$ cat src/rtl/bit_adder_pkg.sv
// Shared constants and width helpers for the pipelined bit adder.
// Optional feature macro: BIT_ADDER_ACC_EN (accumulation over ACC_LEN beats).
package bit_adder_pkg;

  localparam int DEF_M       = 16;
  localparam int DEF_PA      = 8;
  localparam int DEF_PW      = 4;
  localparam int DEF_ACC_LEN = 4;

`ifdef BIT_ADDER_ACC_EN
  localparam bit ACC_EN = 1'b1;
`else
  localparam bit ACC_EN = 1'b0;
`endif

  // Width of one input lane.
  function automatic int lane_width(input int pa, input int pw);
    return pa + pw;
  endfunction

  // Width of each sum produced by tree level k (level 0 adds raw lanes).
  function automatic int level_width(input int w, input int k);
    return w + k + 1;
  endfunction

  // Beat counter width; a one-beat group still needs a one-bit register.
  function automatic int cnt_width(input int acc_len);
    return (acc_len > 1) ? $clog2(acc_len) : 1;
  endfunction

  // Width of out_ba: tree growth plus accumulation growth when enabled.
  function automatic int out_width(input int w, input int m, input int acc_len);
    return w + $clog2(m) + (ACC_EN ? $clog2(acc_len) : 0);
  endfunction

endpackage

$ cat src/rtl/pipelined_bit_adder_tree_level.sv
// One registered pairwise level of the adder tree: N operands in, N/2 sums out.
// Sums capture only on an enabled, valid beat; clr drops the valid bit regardless of enable.
module adder_tree_level #(
  parameter int N  = 2,
  parameter int IW = 12
) (
  input  logic                      clk,
  input  logic                      rst_n,
  input  logic                      en,
  input  logic                      clr,
  input  logic [N-1:0][IW-1:0]      in_data,
  input  logic                      in_valid,
  output logic [N/2-1:0][IW:0]      out_data,
  output logic                      out_valid
);

  logic [N/2-1:0][IW:0] sum_s;

  // Pairwise sums, each one bit wider than its operands so nothing overflows.
  always_comb begin
    sum_s = '0;
    for (int i = 0; i < N/2; i++) begin
      sum_s[i] = {1'b0, in_data[2*i]} + {1'b0, in_data[2*i+1]};
    end
  end

  // Level register: valid follows the advance enable, data only moves on real beats.
  always_ff @(posedge clk or negedge rst_n) begin
    if (!rst_n) begin
      out_data  <= '0;
      out_valid <= 1'b0;
    end else begin
      if (clr) begin
        out_valid <= 1'b0;
      end else if (en) begin
        out_valid <= in_valid;
      end else begin
        out_valid <= out_valid;
      end
      if (en && in_valid && !clr) begin
        out_data <= sum_s;
      end else begin
        out_data <= out_data;
      end
    end
  end

endmodule

$ cat src/rtl/pipelined_bit_adder.sv
// Pipelined unsigned sum of M lanes through a registered binary adder tree.
// Macro BIT_ADDER_ACC_EN adds an accumulator that emits one sum per ACC_LEN beats.
// A single advance enable (output empty or being taken) moves every register.
module pipelined_bit_adder
  import bit_adder_pkg::*;
#(
  parameter int M       = DEF_M,
  parameter int Pa      = DEF_PA,
  parameter int Pw      = DEF_PW,
  parameter int ACC_LEN = DEF_ACC_LEN
) (
  input  logic                                                clk,
  input  logic                                                rst_n,
  input  logic [M-1:0][lane_width(Pa, Pw)-1:0]                in_ba,
  input  logic                                                in_valid,
  output logic                                                in_ready,
  output logic [out_width(lane_width(Pa, Pw), M, ACC_LEN)-1:0] out_ba,
  output logic                                                out_valid,
  input  logic                                                out_ready,
  input  logic                                                acc_clr
);

  localparam int W   = lane_width(Pa, Pw);
  localparam int LVL = $clog2(M);
  localparam int TW  = level_width(W, LVL - 1);
  localparam int OW  = out_width(W, M, ACC_LEN);

  logic          adv_s;
  logic          clr_s;
  logic [TW-1:0] tree_data_s;
  logic          tree_valid_s;

  assign adv_s    = !out_valid || out_ready;
  assign in_ready = adv_s;

`ifdef BIT_ADDER_ACC_EN
  assign clr_s = acc_clr;
`else
  logic unused_acc_clr_s;
  assign unused_acc_clr_s = acc_clr;
  assign clr_s            = 1'b0;
`endif

  genvar k;
  for (k = 0; k < LVL; k++) begin : g_lvl
    localparam int N  = M >> k;
    localparam int IW = W + k;
    logic [N/2-1:0][IW:0] data_s;
    logic                 valid_s;
    if (k == 0) begin : g_first
      adder_tree_level #(.N(N), .IW(IW)) u_level (
        .clk       (clk),
        .rst_n     (rst_n),
        .en        (adv_s),
        .clr       (clr_s),
        .in_data   (in_ba),
        .in_valid  (in_valid),
        .out_data  (data_s),
        .out_valid (valid_s)
      );
    end else begin : g_next
      adder_tree_level #(.N(N), .IW(IW)) u_level (
        .clk       (clk),
        .rst_n     (rst_n),
        .en        (adv_s),
        .clr       (clr_s),
        .in_data   (g_lvl[k-1].data_s),
        .in_valid  (g_lvl[k-1].valid_s),
        .out_data  (data_s),
        .out_valid (valid_s)
      );
    end
  end

  assign tree_data_s  = g_lvl[LVL-1].data_s[0];
  assign tree_valid_s = g_lvl[LVL-1].valid_s;

`ifdef BIT_ADDER_ACC_EN
  localparam int            CW       = cnt_width(ACC_LEN);
  localparam logic [CW-1:0] CNT_LAST = CW'(ACC_LEN - 1);

  logic [OW-1:0] acc_r;
  logic [CW-1:0] cnt_r;
  logic [OW-1:0] acc_sum_s;

  assign acc_sum_s = acc_r + OW'(tree_data_s);

  // Accumulate tree beats; the last beat of a group emits and restarts the group.
  always_ff @(posedge clk or negedge rst_n) begin
    if (!rst_n) begin
      acc_r     <= '0;
      cnt_r     <= '0;
      out_ba    <= '0;
      out_valid <= 1'b0;
    end else if (clr_s) begin
      acc_r     <= '0;
      cnt_r     <= '0;
      out_ba    <= out_ba;
      out_valid <= adv_s ? 1'b0 : out_valid;
    end else if (adv_s) begin
      if (tree_valid_s && (cnt_r == CNT_LAST)) begin
        acc_r     <= '0;
        cnt_r     <= '0;
        out_ba    <= acc_sum_s;
        out_valid <= 1'b1;
      end else if (tree_valid_s) begin
        acc_r     <= acc_sum_s;
        cnt_r     <= cnt_r + 1'b1;
        out_ba    <= out_ba;
        out_valid <= 1'b0;
      end else begin
        acc_r     <= acc_r;
        cnt_r     <= cnt_r;
        out_ba    <= out_ba;
        out_valid <= 1'b0;
      end
    end else begin
      acc_r     <= acc_r;
      cnt_r     <= cnt_r;
      out_ba    <= out_ba;
      out_valid <= out_valid;
    end
  end
`else
  // The final tree level register is the output register.
  assign out_ba    = OW'(tree_data_s);
  assign out_valid = tree_valid_s;
`endif

endmodule

$ cat config.mk
export PLATFORM = ihp-sg13g2
export DESIGN_NAME = pipelined_bit_adder
export DESIGN_NICKNAME = d
export VERILOG_FILES = /design/src/rtl/bit_adder_pkg.sv /design/src/rtl/pipelined_bit_adder_tree_level.sv /design/src/rtl/pipelined_bit_adder.sv
export SDC_FILE = /design/constraint.sdc
export NUM_CORES = 1
export LEC_CHECK = 0
export BUFFER_PORTS_ARGS = -buffer_cell sg13g2_buf_2
export CELL_PAD_IN_SITES_DETAIL_PLACEMENT = 1
export CELL_PAD_IN_SITES_GLOBAL_PLACEMENT = 2
export CORE_MARGIN = 20
export CORE_UTILIZATION = 29
export CTS_CLUSTER_DIAMETER = 30
export DETAILED_ROUTE_END_ITERATION = 10
export PLACE_DENSITY_LB_ADDON = 0.1
export SKIP_LAST_GASP = 1
export SYNTH_ARGS = -nofsm -noshare
export SYNTH_HDL_FRONTEND = slang
export SYNTH_SLANG_ARGS = --single-unit
$ cat constraint.sdc
create_clock -name clk -period 2.9 [get_ports clk]
set_input_delay 0.435 -clock clk [delete_from_list [all_inputs] [get_ports clk]]
set_output_delay 0.435 -clock clk [all_outputs]
set_load 0.03 [all_outputs]
==> results of run 1 <==
[layer usage]
| metal | wire, µm | vias up |
|---|---|---|
| Metal1 | - | 7542 |
| Metal2 | 30700 | 6111 |
| Metal3 | 30200 | 49 |
| Metal4 | 248 | 0 |
| Metal5 | 0 | - |
[synth_stat cells (40+ instances only)]
cell type  instances
o21ai_1          299
dfrbpq_1         210
nor3_1            44
or2_1             45
xnor2_1          275
nand2_1          327
buf_1            239
nand3_1           52
a21oi_1           81
xor2_1            86
a221oi_1          47
inv_1             75
and2_1            40
nor2_1           130
[worst paths after layout]
kind	cells after the start	from	endpoint	slack (ns)
setup reg to reg	11	g_lvl[1].g_next.u_level.out_data[42]	g_lvl[2].g_next.u_level.out_data[27]	0.87
setup / recovery	13	in_ba[12]	g_lvl[0].g_first.u_level.out_data[12]	0.82
max in group asynchronous	5	rst_n	g_lvl[0].g_first.u_level.out_data[6]	1.65
min in group asynchronous	1	rst_n	g_lvl[0].g_first.u_level.out_data[53]	0.38
hold / removal	2	g_lvl[3].g_next.u_level.out_data[3]	g_lvl[3].g_next.u_level.out_data[3]	0.28
hold reg to reg	2	g_lvl[3].g_next.u_level.out_data[3]	g_lvl[3].g_next.u_level.out_data[3]	0.28
[worst reg2reg max path, delay by kind of cell (launching register included)]
family | cells | stage delay, ns
flops | 1 | 0.24
xor+xnor | 1 | 0.10
simple gates | 4 | 0.68
compound gates | 6 | 0.86
[state kept, by name, indices dropped and copies added, names as in the netlist]
signal	cells
g_lvl.g_first.u_level.out_data	104
g_lvl.g_next.u_level.out_data	102
g_lvl.g_first.u_level.out_valid	1
g_lvl.g_next.u_level.out_valid	3
[logic make-up after synthesis]
group / count (synthesis) / synth area share
XOR/XNOR: 361 / 0.178
buffers and inverters: 352 / 0.0906
multiplexers: 11 / 0.00679
AO/OA/AOI/OAI: 496 / 0.169
flip-flops: 210 / 0.350
AND/OR/NAND/NOR: 728 / 0.205
[where the power goes]
part           total, W  switching [W]  internal [W]
logic           0.00504        0.00274       0.00230
clock network   0.00671        0.00158       0.00513
registers       0.00666       0.000996       0.00567
[final cells by class]
| cell class | instances | area (µm²) | share of cell area |
|---|---|---|---|
| Clock buffer | 107 | 4640 | 0.133 |
| Clock inverter | 37 | 229 | 0.00658 |
| Inverter | 75 | 408 | 0.0118 |
| Multi-Input combinational cell | 1596 | 16400 | 0.473 |
| Sequential cell | 210 | 10300 | 0.296 |
| Timing Repair Buffer | 320 | 2730 | 0.0786 |
[stage by stage]
stage	hold slack, ns	cell area (µm²)	worst slack [ns]	instances
after floorplan	0.273	29400	0.884	2158
after global placement	0.273	29900	0.498	2201
after detailed placement	0.277	29900	0.450	2201
after CTS	0.269	34700	0.811	2345
after global routing	0.277	34700	0.514	2345
final	0.277	34700	0.815	2345
==> results.toml, run 1 <==
[run_status]
run_status = "finished with violations"
violations = "fanout limit"

[die]
initial_core_util = 0.295
die_x_um = 358
die_y_um = 358
fp.coreArea_um2 = 99700
tap_cells = 0
rows = 83
die-area_um2 = 128000
ios = 215

[clock_network]
cts.sinks = 210
ctsHoldBuffers = 0
clockBufferDepth = 3
cts_setup_buffers = 0
postCtsResizedCells = 0
root_buffer = "buf_16"
clkLatencyLatePin_ns = 0.32
cts_buffers = 91
ctsHtreeMaxLevel = 4
clkTransAtPathRegs_ns = 0.02
cts_tree = "built"

[global_route]
overflow = 0
use_metal4 = 0
metal2_usage = 0.137
grt_max_degree = 17
grt_pass1_vias = 15300
track_usage = 0.0623
grt_use_metal3 = 0.114
antenna_found_initial = 0
grt_busiest_layer = "Metal2"
grt_pass1_wl_um = 96600

[yosys]
syn_area_um2 = 29400
yosysSeqAreaShare = 0.350
synthCells = 2158
ys.flop_type = "dfrbpq_1"
synthTopCellsByArea = "dfrbpq_1 (35%), xnor2_1 (14%), o21ai_1 (9.2%)"
yosys_warnings = 1
netlist-cell-type-count = 34
syn-num-nets = 2355
synth.avg_cell_area_um2 = 13.6
yosysTopAreaCell = "dfrbpq_1"
ys_ff_latch = 210
synth_top_area_frac = 0.350

[routing]
routedWlPerCell_um = 26.1
drc = 0
vias = 13700
drt_wl_total_um = 61100
via_per_inst = 5.84
first_pass_iters = 4
antenna_left = 0
initialDrtViolationCount = 429

[critical_path]
start_kind = "input port"
path_buf_inv = 2
path_cells = "buf_2 -> a22oi_1 -> or3_1 -> nand3_1 -> a221oi_1 -> nor4_2 -> a21oi_1 -> o21ai_1 -> buf_1 -> a21oi_1 -> a21oi_2 -> a221oi_1 -> a22oi_1"
setup.worst_path.class = "input port to flop"
required_ns = 3.09
cpPeakStageDelay_ns = 0.24
cp_slowest_cell = "nand3_1"
crit_fanout = 6
crit_arrival_ns = 2.27
crit_family = "compound AO/OA/AOI/OAI gates"
critPathCaptureType = "flop"

[power]
peakVddDrop_mv = 14.0
p_per_area_nw_per_um2 = 530
p_total_w = 0.0184
leakagePower_nw = 4100

[place]
port_buffers = 213
dp_hpwl_um = 50300
globalplace.congestion = 0.529

[sta]
setup_viol = 0
final_max_slew_viol_count = 0
period_minus_slack_ns = 2.08
fin_setup_tns_ns = 0
drv_fanout = 1
rsz0062_at_grt = "no"
worstMarginPinSlew_ns = 0.398
min_period_over_period = 0.719
skew_ns = 0.00698
relSlewSlack = 0.841
final_hold_viol_count = 0
fmax_ghz = 0.480

[final_layout]
nets = 2491
syn2layout_area_growth_pct = 18.2
fillerInstances = 7176
final_cell_mix = "nand2_1 (327), o21ai_1 (299), xnor2_1 (275), buf_2 (221), dfrbpq_1 (210)"
drive_above_1_share = 0.154
n_antenna_cell = 0
layout_commonest_cell = "nand2_1"
final_util = 0.348

[worst_hold_path]
hold_path.class = "flop to flop"

[job]
maxCapViolCount = 0
No activity file was read; power rests on OpenSTA's default activity.
==> inputs of run 2 (changes only) <==
==> constraint.sdc (replaced) <==
create_clock -name clk -period 2 [get_ports clk]
set_input_delay 0.3 -clock clk [delete_from_list [all_inputs] [get_ports clk]]
set_output_delay 0.3 -clock clk [all_outputs]
set_load 0.03 [all_outputs]
==> results.toml, run 2 (same netlist as run 1, synthesis figures left out) <==
[run_status]
run_status = "finished with violations"
violations = "fanout limit"

[power]
peakVddDrop_mv = 54.4
p_per_area_nw_per_um2 = 754
leakagePower_nw = 4020

[routing]
vias = 14300
wl_metal4_um = 156
initialDrtViolationCount = 465
drc = 0
first_pass_iters = 4
metal2Wirelength_um = 32200
antenna_left = 0
metal3_length_um = 31400
via_per_inst = 5.69
drt_wl_total_um = 63700
routedWlPerCell_um = 25.4

[global_route]
antenna_found_initial = 0
overflow = 0
grt_pass1_wl_um = 99200
grt_max_degree = 17
grt_pass1_vias = 15600
track_usage = 0.0641

[place]
dp_hpwl_um = 52200
dp.cells = 2326
globalplace.congestion = 0.530
port_buffers = 213

[sta]
setup_viol = 0
final_max_slew_viol_count = 0
rsz0062_at_grt = "yes"
relSlewSlack = 0.860
drv_fanout = 1
min_period_over_period = 0.934
final_hold_viol_count = 0
fmax_ghz = 0.536
period_minus_slack_ns = 1.87
worstMarginPinSlew_ns = 0.352
skew_ns = 0.00584

[clock_network]
cts.sinks = 210
cts_buffers = 93
root_buffer = "buf_16"
cts_tree = "built"
clkTransAtPathRegs_ns = 0.02
clkLatencyLatePin_ns = 0.32
ctsHtreeMaxLevel = 4
clockBufferDepth = 3

[final_layout]
reg.largest.list = "g_lvl.g_first.u_level.out_data: 104 flops, g_lvl.g_next.u_level.out_data: 102 flops, g_lvl.g_next.u_level.out_valid: 3 flops"
n_antenna_cell = 0
largest_reg_flops = 104
drive_above_1_share = 0.160
final_util = 0.361
final_cells = 2506
layout_commonest_cell = "nand2_1"
regMostFlops = "g_lvl.g_first.u_level.out_data"
nets = 2653
final_cell_mix = "nand2_1 (326), o21ai_1 (299), xnor2_1 (275), buf_2 (240), buf_1 (232)"
syn2layout_area_growth_pct = 22.6

[critical_path]
critPathCaptureType = "flop"
cp_slowest_cell = "a221oi_1"
setup.worst_path.class = "flop to flop"
path_buf_inv = 2
start_kind = "flop"
cpPeakStageDelay_ns = 0.25
required_ns = 2.19
crit_arrival_ns = 2.05
path_cells = "or2_1 -> a221oi_1 -> inv_1 -> a221oi_1 -> nor4_1 -> nor3_2 -> buf_8 -> a21oi_2 -> nor4_1 -> nor4_2 -> xnor2_1 -> o21ai_1"
crit_fanout = 6
crit_family = "simple AND/OR/NAND/NOR gates"

[job]
maxCapViolCount = 0

[die]
tap_cells = 0
die-area_um2 = 128000
rows = 83
fp.coreArea_um2 = 99700
initial_core_util = 0.295
ios = 215
die_y_um = 358
die_x_um = 358

[worst_hold_path]
hold_path.class = "input port to flop"
run 2: layout make-up:
class,count,area [µm²]
inverter,75,408
timing repair buffer,480,4010
clock inverter,41,252
fill,7188,63700
sequential,210,10300
clock buffer,104,4570
multi-input combinational,1596,16500
run 2: layer usage:
layer | track usage | part of all wire
Metal2 | 0.140 | 0.51
Metal5 | 0 | 0
Metal4 | 0.0000330 | 0.0024
Metal3 | 0.118 | 0.49
run 2: what timing repair did:
item,CTS,global route
hold buffers,0,0
setup buffers,0,35
endpoints found under the setup margin,0,21
resized for setup,0,17
run 2: stage by stage:
stage	setup TNS, ns	total power [W]	setup slack (ns)	area (µm²)	hold slack (ns)
after global placement	-0.600	0.0173	-0.114	30900	0.273
after detailed placement	-1.43	0.0175	-0.160	30900	0.278
after global routing	-0.170	0.0289	-0.0678	36000	0.142
final	0	0.0272	0.133	36000	0.195
after floorplan	0	0.0156	0.119	29400	0.273
after CTS	0	0.0273	0.0106	35700	0.139
run 2: worst min-delay path, cell delays in order:
cell and delay [ns]:
buf_2 0.07, a21oi_1 0.05, o21ai_1 0.06
run 2: final timing paths:
path                       cells after the start  slack, ns                             startpoint                                     end
max                                           12       0.13  g_lvl[0].g_first.u_level.out_data[27]    g_lvl[1].g_next.u_level.out_data[26]
min                                            3       0.19                             in_ba[179]  g_lvl[0].g_first.u_level.out_data[103]
max reg2reg                                   12       0.13  g_lvl[0].g_first.u_level.out_data[27]    g_lvl[1].g_next.u_level.out_data[26]
min reg2reg                                    2       0.28    g_lvl[3].g_next.u_level.out_data[7]     g_lvl[3].g_next.u_level.out_data[7]
max in group asynchronous                      3       1.13                                  rst_n    g_lvl[0].g_first.u_level.out_data[2]
min in group asynchronous                      2       0.41                                  rst_n   g_lvl[0].g_first.u_level.out_data[82]
run 2: where the power goes:
group | switching, W | total (W) | internal [W]
clock | 0.00230 | 0.00964 | 0.00733
sequential | 0.00143 | 0.00967 | 0.00824
combinational | 0.00421 | 0.00786 | 0.00365
total | 0.00794 | 0.0272 | 0.0192
==> inputs of run 3 (changes only) <==
--- a/config.mk
+++ b/config.mk
@@ -16,4 +16,5 @@
 export SKIP_LAST_GASP = 1
 export SYNTH_ARGS = -nofsm -noshare
 export SYNTH_HDL_FRONTEND = slang
+export SYNTH_HIERARCHICAL = 1
 export SYNTH_SLANG_ARGS = --single-unit
==> results.toml, run 3 <==
[place]
port_buffers = 213
post-place-ws_ns = -0.0995
globalplace.congestion = 0.548
post_dp_cell_area_um2 = 32000
dp.cells = 2452
dp_hpwl_um = 57300

[global_route]
antenna_found_initial = 0
metal2_usage = 0.152
track_usage = 0.0705
grt_pass1_vias = 16500
grt_pass1_wl_um = 108000
use_metal4 = 0
grt_busiest_layer = "Metal2"
grt_max_degree = 17
overflow = 0
grt_use_metal3 = 0.131

[clock_network]
root_buffer = "buf_16"
clockBufferDepth = 3
cts.sinks = 210
clkTransAtPathRegs_ns = 0.02
clkLatencyLatePin_ns = 0.32
cts_tree = "built"
cts_buffers = 89
ctsHtreeMaxLevel = 4
ctsHoldBuffers = 0

[final_layout]
final_cells = 2614
nets = 2759
drive_above_1_share = 0.153
multi_input_area_um2 = 17900
fillerInstances = 7193
regMostFlops = "g_lvl.g_first.u_level/out_data"
largest_reg_flops = 104
reg.largest.list = "g_lvl.g_first.u_level/out_data: 104 flops, g_lvl.g_next.u_level/out_data: 102 flops, g_lvl.g_next.u_level/out_valid: 3 flops"
layout_commonest_cell = "nand2_1"
seqCellArea_um2 = 10300
syn2layout_area_growth_pct = 26.3
n_antenna_cell = 0
postLayoutCellArea_um2 = 37000
final_cell_mix = "nand2_1 (363), o21ai_1 (312), xnor2_1 (280), buf_2 (240), dfrbpq_1 (210)"

[critical_path]
r2r-start = "g_lvl[1].g_next.u_level/out_data[28]"
setup.worst_path.class = "flop to flop"
reg2regPathDepth = 12
r2r_setup_slack_ns = 0.13
regToRegEndpoint = "g_lvl[2].g_next.u_level/out_data[28]"
cp-startpoint = "g_lvl[1].g_next.u_level/out_data[28]"
start_kind = "flop"
crit_arrival_ns = 2.06
crit_fanout = 6
required_ns = 2.20
critPathCaptureType = "flop"

[sta]
setup_viol = 0
final_hold_viol_count = 0
fmax_ghz = 0.536
min_period_over_period = 0.933
rsz0062_at_grt = "yes"
skew_ns = 0.00860
final_max_slew_viol_count = 0
drv_fanout = 1
worstMarginPinSlew_ns = 0.351
relSlewSlack = 0.860
period_minus_slack_ns = 1.87
hold_slack_ns = 0.220
setup_ws_ns = 0.134

[power]
leakagePower_nw = 3920
peakVddDrop_mv = 15.3
p_per_area_nw_per_um2 = 647

[die]
ios = 215
tap_cells = 0
initial_core_util = 0.294
fp.coreArea_um2 = 99500
die_x_um = 358
die_y_um = 358
rows = 83
die-area_um2 = 128000

[yosys]
synth_mux_area_frac = 0.00434
synth_xor_area_frac = 0.176
synthTopCellsByCount = "nand2_1 (363), o21ai_1 (312), xnor2_1 (280), dfrbpq_1 (210), nor2_1 (150)"
yosysSeqAreaShare = 0.351
synthCells = 2139
synth_top_area_frac = 0.351
synth.avg_cell_area_um2 = 13.7
synth_comb_area_leader = "simple AND/OR/NAND/NOR gates"
netlist-cell-type-count = 37
synthTopCellsByArea = "dfrbpq_1 (35%), xnor2_1 (14%), o21ai_1 (9.7%)"
ys_ff_latch = 210
yosys.area_share.simple = 0.246
yosysTopAreaCell = "dfrbpq_1"
yosys_warnings = 7
ys.flop_type = "dfrbpq_1"
syn_area_um2 = 29300
yosysMostFrequentCell = "nand2_1"
synth_compound_area_frac = 0.184

[routing]
routedWlPerCell_um = 26.4
vias = 15200
first_pass_iters = 4
drt_wl_total_um = 69000
antenna_left = 0
via_per_inst = 5.82
drc = 0
initialDrtViolationCount = 358

[worst_hold_path]
hp-start = "in_ba[36]"
holdPathStages = 3
min_to = "g_lvl[0].g_first.u_level/out_data[13]"
hold_path.class = "input port to flop"

[run_status]
violations = "fanout limit"
run_status = "finished with violations"

[job]
maxCapViolCount = 0
-- run 3: cell types whose count changed in the layout (fill, tap and decap cells not counted), moves of 14 or more --
cell,before,now
nor4_1,4,26
a21o_1,32,46
and2_1,40,58
buf_1,232,168
a21oi_1,80,110
nand2_1,326,363
nor2_1,130,148
-- run 3: metal layers --
| metal | wire length (µm) | vias to the layer above |
|---|---|---|
| Metal1 | - | 8365 |
| Metal2 | 33900 | 6799 |
| Metal3 | 34900 | 37 |
| Metal4 | 115 | 0 |
| Metal5 | 0 | - |
-- run 3: logic make-up after synthesis --
| logic type | Yosys count |
|---|---|
| buffers and inverters | 162 |
| flip-flops | 210 |
| XOR/XNOR | 356 |
| multiplexers | 7 |
| AO/OA/AOI/OAI | 543 |
| other | 1 |
| AND/OR/NAND/NOR | 860 |
-- run 3: worst max path at each step --
| stage | cells after the start | slack [ns] | to |
|---|---|---|---|
| global route | 12 | -0.03 | g_lvl[1].g_next.u_level/out_data[40] |
| CTS | 10 | 0.02 | g_lvl[2].g_next.u_level/out_data[28] |
| finish | 12 | 0.13 | g_lvl[2].g_next.u_level/out_data[28] |
| floorplan | 10 | 0.29 | g_lvl[2].g_next.u_level/out_data[28] |
| detailed placement | 13 | -0.1 | g_lvl[0].g_first.u_level/out_data[51] |
| global placement | 13 | -0.04 | g_lvl[0].g_first.u_level/out_data[51] |
-- run 3: layout make-up --
class	count	share of cell area
multi-input combinational	1766	0.484
sequential	210	0.278
inverter	70	0.0103
timing repair buffer	417	0.0965
clock buffer	102	0.122
tie	8	0.00157
clock inverter	41	0.00701
-- run 3: report_power, final --
| part | total, W | switching, W | internal [W] |
|---|---|---|---|
| clock | 0.00955 | 0.00228 | 0.00727 |
| sequential | 0.00869 | 0.00119 | 0.00751 |
| combinational | 0.00570 | 0.00310 | 0.00260 |
| total | 0.0239 | 0.00656 | 0.0174 |
-- run 3: metrics by stage --
| step | total power (W) | TNS, ns | utilization |
|---|---|---|---|
| floorplan | 0.0125 | 0 | - |
| global placement | 0.0143 | -0.0416 | 0.322 |
| detailed placement | 0.0145 | -0.172 | 0.322 |
| CTS | 0.0241 | 0 | 0.370 |
| global route | 0.0253 | -0.0682 | 0.372 |
| finish | 0.0239 | 0 | 0.372 |
-- run 3: critical path: stages, from the launching register on --
cell and delay (ns):
dfrbpq_1 0.22, a21oi_2 0.08, o21ai_1 0.08, a221oi_1 0.19, a221oi_1 0.07, buf_2 0.11, nor4_1 0.21, nor4_2 0.09
buf_2 0.11, nand4_1 0.07, nand4_1 0.21, and4_1 0.16, or3_1 0.15
-- run 3: timing repair --
action,CTS,global route
gates resized for setup,0,7
setup buffers,0,19
endpoints found under the setup margin,0,19
